[src/rtl/tt_sel_ctrl.sv]
// Design-select controller for tt_top: receives a serial design index on slow pad pins,
// range-checks it, commits it to si_sel and holds the newly selected design in reset.
//
// state | meaning
// IDLE  | waiting for the first bit of a frame
// SHIFT | collecting bits; a latch edge commits or rejects the frame
// RST   | des_rst asserted for RST_CYCLES clocks, all pad edges ignored
module tt_sel_ctrl #(
  parameter int SEL_W       = 10,
  parameter int NUM_DESIGNS = 500,
  parameter int RST_CYCLES  = 8,
  parameter int SYNC_STAGES = 2
) (
  input  logic             wb_clk_i,
  input  logic             wb_rst_i,
  input  logic             ctrl_sclk,
  input  logic             ctrl_sdata,
  input  logic             ctrl_latch,
  output logic [SEL_W-1:0] si_sel,
  output logic             sel_valid,
  output logic             sel_err,
  output logic             des_rst,
  output logic             busy
);

  localparam int CNT_W = $clog2(SEL_W + 2);
  localparam int RC_W  = $clog2(RST_CYCLES + 1);
  localparam logic [CNT_W-1:0] CNT_FULL = CNT_W'(SEL_W);
  localparam logic [CNT_W-1:0] CNT_OVF  = CNT_W'(SEL_W + 1);
  localparam logic [RC_W-1:0]  RC_INIT  = RC_W'(RST_CYCLES);
  localparam logic [SEL_W:0]   NUM_LIM  = (SEL_W + 1)'(NUM_DESIGNS);

  typedef enum logic [1:0] {
    ST_IDLE,
    ST_SHIFT,
    ST_RST
  } state_t;

  logic [SYNC_STAGES-1:0] sclk_sync, sdata_sync, latch_sync;
  logic sclk_q, latch_q;
  logic sclk_rise, latch_rise, sdata_s;

  state_t            state, state_nxt;
  logic [CNT_W-1:0]  cnt, cnt_nxt;
  logic [RC_W-1:0]   rcnt, rcnt_nxt;
  logic [SEL_W-1:0]  shreg, shreg_nxt;
  logic [SEL_W-1:0]  sel_nxt;
  logic              valid_nxt, err_nxt, des_rst_nxt;

  always_ff @(posedge wb_clk_i) begin
    if (wb_rst_i) begin
      sclk_sync  <= '0;
      sdata_sync <= '0;
      latch_sync <= '0;
      sclk_q     <= 1'b0;
      latch_q    <= 1'b0;
    end else begin
      sclk_sync  <= {sclk_sync[SYNC_STAGES-2:0], ctrl_sclk};
      sdata_sync <= {sdata_sync[SYNC_STAGES-2:0], ctrl_sdata};
      latch_sync <= {latch_sync[SYNC_STAGES-2:0], ctrl_latch};
      sclk_q     <= sclk_sync[SYNC_STAGES-1];
      latch_q    <= latch_sync[SYNC_STAGES-1];
    end
  end

  assign sclk_rise  = sclk_sync[SYNC_STAGES-1] & ~sclk_q;
  assign latch_rise = latch_sync[SYNC_STAGES-1] & ~latch_q;
  assign sdata_s    = sdata_sync[SYNC_STAGES-1];

  always_ff @(posedge wb_clk_i) begin
    if (wb_rst_i) begin
      state     <= ST_RST;
      cnt       <= '0;
      rcnt      <= RC_INIT;
      shreg     <= '0;
      si_sel    <= '0;
      sel_valid <= 1'b0;
      sel_err   <= 1'b0;
      des_rst   <= 1'b1;
      busy      <= 1'b1;
    end else begin
      state     <= state_nxt;
      cnt       <= cnt_nxt;
      rcnt      <= rcnt_nxt;
      shreg     <= shreg_nxt;
      si_sel    <= sel_nxt;
      sel_valid <= valid_nxt;
      sel_err   <= err_nxt;
      des_rst   <= des_rst_nxt;
      busy      <= des_rst_nxt;
    end
  end

  always_comb begin
    state_nxt   = state;
    cnt_nxt     = cnt;
    rcnt_nxt    = rcnt;
    shreg_nxt   = shreg;
    sel_nxt     = si_sel;
    valid_nxt   = sel_valid;
    err_nxt     = sel_err;
    des_rst_nxt = 1'b0;
    case (state)
      ST_IDLE: begin
        // a latch with no bits is an empty frame; a simultaneous bit is dropped
        if (latch_rise) begin
          err_nxt = 1'b1;
        end else if (sclk_rise) begin
          shreg_nxt = {shreg[SEL_W-2:0], sdata_s};
          cnt_nxt   = CNT_W'(1);
          state_nxt = ST_SHIFT;
        end
      end
      ST_SHIFT: begin
        if (latch_rise) begin
          shreg_nxt = '0;
          cnt_nxt   = '0;
          if (cnt == CNT_FULL && {1'b0, shreg} < NUM_LIM) begin
            sel_nxt   = shreg;
            valid_nxt = 1'b1;
            err_nxt   = 1'b0;
            rcnt_nxt  = RC_INIT;
            state_nxt = ST_RST;
          end else begin
            err_nxt   = 1'b1;
            state_nxt = ST_IDLE;
          end
        end else if (sclk_rise) begin
          shreg_nxt = {shreg[SEL_W-2:0], sdata_s};
          if (cnt != CNT_OVF) cnt_nxt = cnt + CNT_W'(1);
        end
      end
      ST_RST: begin
        if (rcnt <= RC_W'(1)) state_nxt = ST_IDLE;
        else rcnt_nxt = rcnt - RC_W'(1);
      end
      default: state_nxt = ST_IDLE;
    endcase
    des_rst_nxt = (state_nxt == ST_RST);
  end

endmodule
[config.mk]
export PLATFORM = asap7
export DESIGN_NAME = tt_sel_ctrl
export DESIGN_NICKNAME = d
export VERILOG_FILES = /design/src/rtl/tt_sel_ctrl.sv
export SDC_FILE = /design/constraint.sdc
export NUM_CORES = 1
export LEC_CHECK = 0
export BUFFER_PORTS_ARGS = -buffer_cell BUFx2_ASAP7_75t_R
export CORE_UTILIZATION = 45
export CORNER = BC
export DETAILED_ROUTE_END_ITERATION = 8
export MAX_ROUTING_LAYER = M5
export PLACE_DENSITY_LB_ADDON = 0.08
export SLEW_MARGIN = 10
export SYNTH_ARGS = -nofsm -noshare
export SYNTH_HDL_FRONTEND = slang
export SYNTH_SLANG_ARGS = --single-unit
[constraint.sdc]
# times in ps, capacitances in fF
create_clock -name wb_clk_i -period 500 [get_ports wb_clk_i]
set_clock_uncertainty 10 [all_clocks]
set_input_delay 100 -clock wb_clk_i [delete_from_list [all_inputs] [get_ports wb_clk_i]]
set_output_delay 100 -clock wb_clk_i [all_outputs]
set_load 2 [all_outputs]
==> metrics.log, run 1 <==
[metrics] number of placed I/O pins: 19
[metrics] endpoint kind of the worst setup timing path: primary output
[metrics] post-synth design cell area: 24.54 sq um
[metrics] worst slack at placement: 222.5 ps
[metrics] fraction of layout instances using a drive strength above 1: 28.28%
[metrics] count of distinct cell types in the synthesized netlist: 27
[metrics] WP data required: 390 ps
[metrics] portion of the clock cycle consumed by the worst path in the final layout: 48.93%
[metrics] root buf cell: BUFx2_ASAP7_75t_R
[metrics] cts bufs inserted: 5
[metrics] dominant synthesized flop cell: DFFHQNx1_ASAP7_75t_R
[metrics] total design power: 256.9 uW
[metrics] core footprint: 53.54 sq um
[metrics] Startpoint Class: flip-flop
[metrics] number of inserted diodes: 0
[metrics] maximum number of pins on one net before global-route repair: 30
[metrics] vias in the first global route: 1433
[metrics] global-route wire length before repair: 630 microns
[metrics] Worst Max-Slew Pin Slew: 129.0 ps
[metrics] synthesized flop and latch total: 40
[metrics] M2 GRT Util: 12.42%
[metrics] routed length on M3: 175 microns
[metrics] clock insertion delay at the later pin of the skew report: 39 ps
[metrics] portion of total power attributed to the clock network: 26.1%
[metrics] combinational fraction of design power: 18.2%
[metrics] Leak Pwr: 17.13 nW
[metrics] total of max-cap violations: 0
[metrics] worst hold start: latch_sync[0]$_SDFF_PP0_
[metrics] Worst path top cell family by delay: flip-flops
[metrics] number of buffers inserted by port buffering: 18
[metrics] M2 layer wirelength in the final routing: 164 microns
[metrics] synthesis-to-finish area growth: 11.47%
[metrics] Final Worst Setup Slack: 255.4 ps
[metrics] RePlAce Congestion: 0.5776
[metrics] highest ir drop seen on vdd: 1.370 mV
[metrics] number of buffers between clock root and the deepest sink: 2
[metrics] final wirelength: 372 microns
[metrics] number of failing hold endpoints at the final stage: 0
[metrics] dpl hpwl: 272.4 microns
[metrics] sink of the worst hold path: latch_sync[1]$_SDFF_PP0_
[metrics] worst-case hold slack: 23.85 ps
[metrics] Setup-failing EPs final: 0
[metrics] overall die width: 9.384 microns
[metrics] post-CTS clock slew at the launch and capture registers of the worst setup and hold paths: 25 ps
[metrics] Seq/Total Area, Yosys: 47.53%
[metrics] Max Slew Vio Count: 0
[metrics] post-synthesis net count: 187
[metrics] Fillers: 276
[metrics] # H-tree levels: 2
[metrics] longest individual stage delay on the worst path: 54 ps
[metrics] library cell contributing the largest single delay on the critical path: DFFHQNx1_ASAP7_75t_R
[metrics] critical path data arrival time: 135 ps
[metrics] R2R Path End: cnt[2]$_SDFFE_PP0P_
[metrics] total routing usage reported by global routing: 7.283%
[metrics] overflow left after global routing: 0
[metrics] die area: 88.06 sq um
[metrics] CTS tree: done
[metrics] Cell Count Post-Placement: 245
[metrics] vias after detailed routing: 1509
[metrics] total number of placement rows: 27
[metrics] M3 GRT Util: 10.86%
[metrics] M4 wirelength from detailed routing: 18 microns
[metrics] crit path buf inv count: 2
[metrics] Sw Share: 27.69%
[metrics] Finished Layout Cells: 252
[metrics] number of nets in the final layout: 203
[metrics] setup bufs post-CTS: 0
[metrics] power density cells: 9394 nW/um^2
[metrics] mean instance size in the synthesized netlist: 0.1348 sq um
[metrics] leading cell type in the layout, fill and taps excluded: DFFHQNx1_ASAP7_75t_R
[metrics] detailed-route DRC error count: 0
[metrics] initial standard-cell utilization of the core: 45.83%
[metrics] Pre-Repair DR Iteration Count: 3
[metrics] power share of the sequential group: 55.8%
[metrics] design internal power: 185.8 uW
[metrics] cell area after layout: 27.35 sq um
[metrics] cells traversed along the worst timing path: INVx1, BUFx2
[metrics] vertical extent of the die: 9.384 microns
[metrics] instance area at placement: 26.68 sq um
[metrics] worst hold path class: flip-flop to flip-flop
[metrics] via-per-instance ratio: 5.988
[metrics] result of the run: finished clean
[metrics] Slew Limit Headroom: 59.68%
[metrics] achievable frequency: 4087 MHz
[metrics] Switch Pwr: 71.15 uW
[metrics] unrepaired setup endpoints after global routing: false
[metrics] highest-count cells in the layout ignoring fill and taps: 40 x DFFHQNx1_ASAP7_75t_R, 27 x INVx1_ASAP7_75t_R, 24 x BUFx2_ASAP7_75t_R
[metrics] final core utilization: 51.09%
[metrics] number of nets with antenna violations after routing: 0
[metrics] critical register-to-register path startpoint: state[0]$_SDFF_PP0_
[metrics] number of cells on the worst hold path: 1
[metrics] worst setup slack for register-to-register paths: 280 ps
[metrics] synthesized netlist cell count: 182
[metrics] first-iteration detailed-routing DRC count: 21
[metrics] cells on worst reg2reg path: 5
[metrics] Global Route M4 Usage: 1.910%
[metrics] worst setup path class: flip-flop to primary output
[metrics] total of cells resized after clock tree synthesis: 0
[metrics] CTS Sinks: 40
[metrics] Tmin final: 244.6 ps
[metrics] ys async rst share: 0%
[metrics] final sum of negative setup slack: 0 ps
[metrics] critical path fanouts, max: 7
[metrics] Synthesis Warnings: 1
[metrics] post-detailed-route wirelength per cell: 1.476 microns
[metrics] layer with the highest usage: M2
[metrics] CTS Hold Buffers Added: 0
==> synth_stat cells (all sizes together), types with 3 or more instances <==
library cell,instances,area share (%)
AND2,13,4.6
AND3,8,2.9
AND4,6,2.6
AO21,5,1.8
AO221,5,3.0
AO32,4,1.9
BUF,9,3.0
DFFHQN,40,48
INV,29,5.4
NAND2,18,6.4
NAND3,3,2.0
NOR2,8,2.9
OA211,10,4.8
OAI22,7,4.2
OR2,3,1.1
OR3,5,1.8
OR4,3,1.2
==> area by class of cell <==
class	count	area, sq um	share of cell area, %
timing repair buffer	18	1.312	4.797
clock buffer	7	0.6707	2.452
multi-input combinational	104	10.80	39.50
sequential	40	11.66	42.64
tap	54	1.575	5.757
inverter	29	1.327	4.851
==> power by group through the flow <==
stage / Clock (mW) / Combinational (mW) / Sequential, mW
floorplan: 0 / 0.0423 / 0.147
global placement: 0 / 0.0465 / 0.148
detailed placement: 0 / 0.0466 / 0.148
CTS: 0.0681 / 0.0468 / 0.143
global route: 0.0713 / 0.0490 / 0.144
finish: 0.0670 / 0.0467 / 0.143
==> registers in the layout (all words and copies together), names as in the netlist, 2 cells and up <==
signal and cells:
rcnt 4, shreg 10, si_sel 10, latch_sync 2, sclk_sync 2, cnt 4
sdata_sync 2
==> cells by family after synthesis <==
family                 Yosys count  share of synthesized area [%]
AND/OR/NAND/NOR                 69                          26.38
flip-flops                      40                          47.53
AO/OA/AOI/OAI                   35                          17.65
buffers and inverters           38                          8.437
==> metal layers <==
| layer | vias to the layer above | part of all wire, % |
|---|---|---|
| M1 | 649 | - |
| M2 | 790 | 44 |
| M3 | 54 | 47 |
| M4 | 16 | 4.8 |
| M5 | 0 | 3.5 |
| M6 | 0 | 0 |
| M7 | - | 0 |
==> worst max-delay path by stage <==
stage | startpoint | end | slack (ps) | depth (start not counted)
floorplan | busy$_SDFF_PP1_ | des_rst | 303 | 2
global placement | wb_rst_i | rcnt[2]$_SDFFE_PP0P_ | 224 | 4
detailed placement | wb_rst_i | rcnt[2]$_SDFFE_PP0P_ | 223 | 4
CTS | busy$_SDFF_PP1_ | busy | 254 | 2
global route | busy$_SDFF_PP1_ | busy | 249 | 2
finish | busy$_SDFF_PP1_ | busy | 255 | 2
Note: power is estimated with default switching activity, not from simulation.
==> run 2: changes to the inputs <==
--- a/config.mk
+++ b/config.mk
@@ -5,6 +5,7 @@
 export SDC_FILE = /design/constraint.sdc
 export NUM_CORES = 1
 export LEC_CHECK = 0
+export ABC_AREA = 1
 export BUFFER_PORTS_ARGS = -buffer_cell BUFx2_ASAP7_75t_R
 export CORE_UTILIZATION = 45
 export CORNER = BC
==> constraint.sdc (replaced) <==
# times in ps, capacitances in fF
create_clock -name wb_clk_i -period 250 [get_ports wb_clk_i]
set_clock_uncertainty 10 [all_clocks]
set_input_delay 50 -clock wb_clk_i [delete_from_list [all_inputs] [get_ports wb_clk_i]]
set_output_delay 50 -clock wb_clk_i [all_outputs]
set_load 2 [all_outputs]
==> run 2 against run 1 <==
  * Sequential share of layout area is 7.3 points lower
  * First-iteration DRC count is 140% higher
  * Clock power is 100% higher
  * Largest power group unchanged
  * Highest routed layer unchanged
==> metrics.log, run 2 <==
[metrics] leading area contributor after synthesis: DFFHQNx1_ASAP7_75t_R (unchanged)
[metrics] Seq/Total Area, Yosys: 39.23% (was 47.53%)
[metrics] number of inserted diodes: 0 (unchanged)
[metrics] overall die width: 10.13 microns (was 9.384 microns)
[metrics] Critical Path Start: busy$_SDFF_PP1_ (unchanged)
[metrics] setup bufs post-CTS: 0 (unchanged)
[metrics] overflow left after global routing: 0 (unchanged)
[metrics] longest individual stage delay on the worst path: 59 ps (was 54 ps)
[metrics] vias after detailed routing: 1747 (was 1509)
[metrics] Pre-Repair DR Iteration Count: 2 (was 3)
[metrics] vias in the first global route: 1680 (was 1433)
[metrics] Slew Limit Headroom: 68.96% (was 59.68%)
[metrics] unrepaired setup endpoints after global routing: false (unchanged)
[metrics] cts bufs inserted: 5 (unchanged)
[metrics] count of distinct cell types in the synthesized netlist: 24 (was 27)
[metrics] fraction of layout instances using a drive strength above 1: 21.51% (was 28.28%)
[metrics] Synth area leaders: DFFHQNx1_ASAP7_75t_R 39%, AOI21x1_ASAP7_75t_R 11%, NAND2x1_ASAP7_75t_R 9.4%, OAI21x1_ASAP7_75t_R 7.5%, NOR2x1_ASAP7_75t_R 5.9% (was DFFHQNx1_ASAP7_75t_R 48%, NAND2x1_ASAP7_75t_R 6.4%, INVx1_ASAP7_75t_R 4.8%, OA211x2_ASAP7_75t_R 4.8%, AND2x2_ASAP7_75t_R 4.6%)
[metrics] final sum of negative setup slack: 0 ps (unchanged)
[metrics] RePlAce Congestion: 0.5330 (was 0.5776)
[metrics] worst setup path class: flip-flop to flip-flop (was flip-flop to primary output)
[metrics] post-synthesis net count: 236 (was 187)
[metrics] footprint of the multi-input gates: 15.41 sq um (was 10.80 sq um)
[metrics] leading cell type in the layout, fill and taps excluded: DFFHQNx1_ASAP7_75t_R (unchanged)
[metrics] Max Slew Vio Count: 0 (unchanged)
[metrics] number of placed I/O pins: 19 (unchanged)
[metrics] registers with the highest flip-flop counts: shreg (10), si_sel (10) (unchanged)
[metrics] synthesis-to-finish area growth: 10.98% (was 11.47%)
[metrics] root buf cell: BUFx2_ASAP7_75t_R (unchanged)
[metrics] highest ir drop seen on vdd: 4.408 mV (was 1.370 mV)
[metrics] CTS Hold Buffers Added: 0 (unchanged)
[metrics] post-detailed-route wirelength per cell: 1.398 microns (was 1.476 microns)
[metrics] initial standard-cell utilization of the core: 46.87% (was 45.83%)
[metrics] total of cells resized after clock tree synthesis: 0 (unchanged)
[metrics] M2 layer wirelength in the final routing: 197 microns (was 164 microns)
[metrics] Worst Max-Slew Pin Slew: 99.32 ps (was 129.0 ps)
[metrics] Finished Layout Cells: 309 (was 252)
[metrics] total routing usage reported by global routing: 7.415% (was 7.283%)
[metrics] global-route wire length before repair: 737 microns (was 630 microns)
[metrics] critical path fanouts, max: 10 (was 7)
[metrics] vertical extent of the die: 10.13 microns (was 9.384 microns)
[metrics] mean instance size in the synthesized netlist: 0.1287 sq um (was 0.1348 sq um)
[metrics] number of nets with antenna violations after routing: 0 (unchanged)
[metrics] final wirelength: 432 microns (was 372 microns)
[metrics] Synthesis Warnings: 1 (unchanged)
[metrics] core footprint: 63.42 sq um (was 53.54 sq um)
[metrics] dominant synthesized flop cell: DFFHQNx1_ASAP7_75t_R (unchanged)
[metrics] achievable frequency: 4992 MHz
[metrics] ys async rst share: 0% (unchanged)
[metrics] Worst path top cell family by delay: simple AND/OR/NAND/NOR gates (was flip-flops)
[metrics] post-CTS clock slew at the launch and capture registers of the worst setup and hold paths: 27 ps (was 25 ps)
[metrics] critical path data arrival time: 222 ps (was 135 ps)
[metrics] library cell contributing the largest single delay on the critical path: DFFHQNx1_ASAP7_75t_R (unchanged)
[metrics] worst hold path class: input port to flip-flop (was flip-flop to flip-flop)
[metrics] via-per-instance ratio: 5.654 (was 5.988)
[metrics] Cell Count Post-Placement: 302 (was 245)
[metrics] synthesized netlist cell count: 231 (was 182)
[metrics] result of the run: finished clean (unchanged)
[metrics] total design power: 600.6 uW (was 256.9 uW)
[metrics] portion of the clock cycle consumed by the worst path in the final layout: 80.13%
[metrics] library cell with the highest instance count after synthesis: DFFHQNx1_ASAP7_75t_R (unchanged)
[metrics] critical register-to-register path startpoint: busy$_SDFF_PP1_ (was state[0]$_SDFF_PP0_)
[metrics] worst hold start: ctrl_sclk (was latch_sync[0]$_SDFF_PP0_)
[metrics] most used cell, CP: NOR2x2_ASAP7_75t_R
[metrics] number of buffers inserted by port buffering: 18 (unchanged)
[metrics] WP data required: 271 ps (was 390 ps)
[metrics] Setup-failing EPs final: 0 (unchanged)
[metrics] share of Yosys cell area claimed by the top area cell type: 39.23% (was 47.53%)
[metrics] dpl hpwl: 326.2 microns (was 272.4 microns)
[metrics] maximum number of pins on one net before global-route repair: 29 (was 30)
[metrics] die area: 102.6 sq um (was 88.06 sq um)
[metrics] # H-tree levels: 2 (unchanged)
[metrics] total number of placement rows: 29 (was 27)
[metrics] Startpoint Class: flip-flop (unchanged)
[metrics] synthesized flop and latch total: 40 (unchanged)
[metrics] Fillers: 367 (was 276)
[metrics] Leak Pwr: 19.38 nW (was 17.13 nW)
[metrics] most common library cells after synthesis: 40 x DFFHQNx1_ASAP7_75t_R, 36 x INVx1_ASAP7_75t_R, 32 x NAND2x1_ASAP7_75t_R (was 40 x DFFHQNx1_ASAP7_75t_R, 27 x INVx1_ASAP7_75t_R, 18 x NAND2x1_ASAP7_75t_R)
[metrics] cells traversed along the worst timing path: INVx6, NOR2x2, NAND2x2, NOR2x2, AOI21x1, NOR2x1, OAI21x1 (was INVx1, BUFx2)
[metrics] crit path buf inv count: 1 (was 2)
[metrics] number of buffers between clock root and the deepest sink: 2 (unchanged)
[metrics] first-iteration detailed-routing DRC count: 50 (was 21)
[metrics] M4 wirelength from detailed routing: 24 microns (was 18 microns)
[metrics] detailed-route DRC error count: 0 (unchanged)
[metrics] post-synth design cell area: 29.73 sq um (was 24.54 sq um)
[metrics] number of nets in the final layout: 256 (was 203)
[metrics] number of failing hold endpoints at the final stage: 0 (unchanged)
[metrics] CTS Sinks: 40 (unchanged)
[metrics] highest-count cells in the layout ignoring fill and taps: 40 x DFFHQNx1_ASAP7_75t_R, 36 x INVx1_ASAP7_75t_R, 32 x NAND2x1_ASAP7_75t_R (was 40 x DFFHQNx1_ASAP7_75t_R, 27 x INVx1_ASAP7_75t_R, 24 x BUFx2_ASAP7_75t_R)
[metrics] total of max-cap violations: 0 (unchanged)
[metrics] register area: 11.66 sq um (unchanged)
[metrics] CTS tree: done (unchanged)
[metrics] power density cells: 18200 nW/um^2 (was 9394 nW/um^2)
[metrics] clock insertion delay at the later pin of the skew report: 39 ps (about the same)
[metrics] endpoint kind of the worst setup timing path: flip-flop (was primary output)
[metrics] Tmin final: 200.3 ps
[metrics] routed length on M3: 196 microns (was 175 microns)
-- run 2: cell types whose count changed after synthesis, moves of 5 or more --
cell | before | now
OAI22x1_ASAP7_75t_R | 7 | 0
INVx1_ASAP7_75t_R | 27 | 36
NAND2x1_ASAP7_75t_R | 18 | 32
OR3x1_ASAP7_75t_R | 5 | 0
INVx2_ASAP7_75t_R | 0 | 5
NOR2x1_ASAP7_75t_R | 8 | 20
AND3x1_ASAP7_75t_R | 8 | 2
AO221x1_ASAP7_75t_R | 5 | 0
OAI21x1_ASAP7_75t_R | 1 | 19
AOI21x1_ASAP7_75t_R | 1 | 27
OA211x2_ASAP7_75t_R | 10 | 0
AND2x2_ASAP7_75t_R | 13 | 7
NAND3x1_ASAP7_75t_R | 3 | 10
-- run 2: path summary, 6_finish.rpt --
kind	depth (start not counted)	endpoint	slack (ps)
worst max-delay path	7	rcnt[3]$_SDFFE_PP1P_	50
worst min-delay path	2	sclk_sync[0]$_SDFF_PP0_	10
worst max register to register	7	rcnt[3]$_SDFFE_PP1P_	50
worst min register to register	1	sdata_sync[1]$_SDFF_PP0_	24
-- run 2: report_power, final --
part	switching, mW	total [mW]	internal [mW]	leakage, nW
Clock	0.0776	0.137	0.0592	0.489
Combinational	0.105	0.172	0.0665	12.4
Sequential	0.0212	0.292	0.271	6.49
Total	0.204	0.601	0.396	19.4
-- run 2: cell families after synthesis --
kind of cell / count (synthesis) / synth area share [%]
compound gates: 58 / 22.76
flops: 40 / 39.23
buf+inv: 50 / 8.926
xor+xnor: 2 / 1.079
simple gates: 81 / 28.00
-- run 2: layout make-up --
| cell class | instances | area share, % |
|---|---|---|
| Clock buffer | 7 | 2.033 |
| Inverter | 42 | 6.010 |
| Multi-Input combinational cell | 141 | 46.71 |
| Sequential cell | 40 | 35.35 |
| Tap cell | 58 | 5.126 |
| Timing Repair Buffer | 21 | 4.772 |
-- run 2: layer usage --
metal	vias up	part of all wire (%)	global-route usage, %
M6	0	0	-
M3	50	45	10.55
M4	14	5.6	1.906
M2	923	46	13.41
M7	-	0	-
M5	0	3.0	1.986
M1	760	-	-
-- run 2: stage by stage --
step	hold WS (ps)	setup WS [ps]	area, sq um	util, %
global placement	22.92	51.56	32.32	50.97
detailed placement	23.26	49.63	32.32	50.97
CTS	8.582	49.89	32.99	52.02
floorplan	22.83	65.28	29.73	-
finish	9.555	49.67	32.99	52.02
global route	6.719	41.56	32.99	52.02
-- run 2: worst reg2reg max path: stages (launching register included) --
cell	delay [ps]
DFFHQNx1_ASAP7_75t_R	59
INVx6_ASAP7_75t_R	14
NOR2x2_ASAP7_75t_R	15
NAND2x2_ASAP7_75t_R	30
NOR2x2_ASAP7_75t_R	16
AOI21x1_ASAP7_75t_R	24
NOR2x1_ASAP7_75t_R	15
OAI21x1_ASAP7_75t_R	10
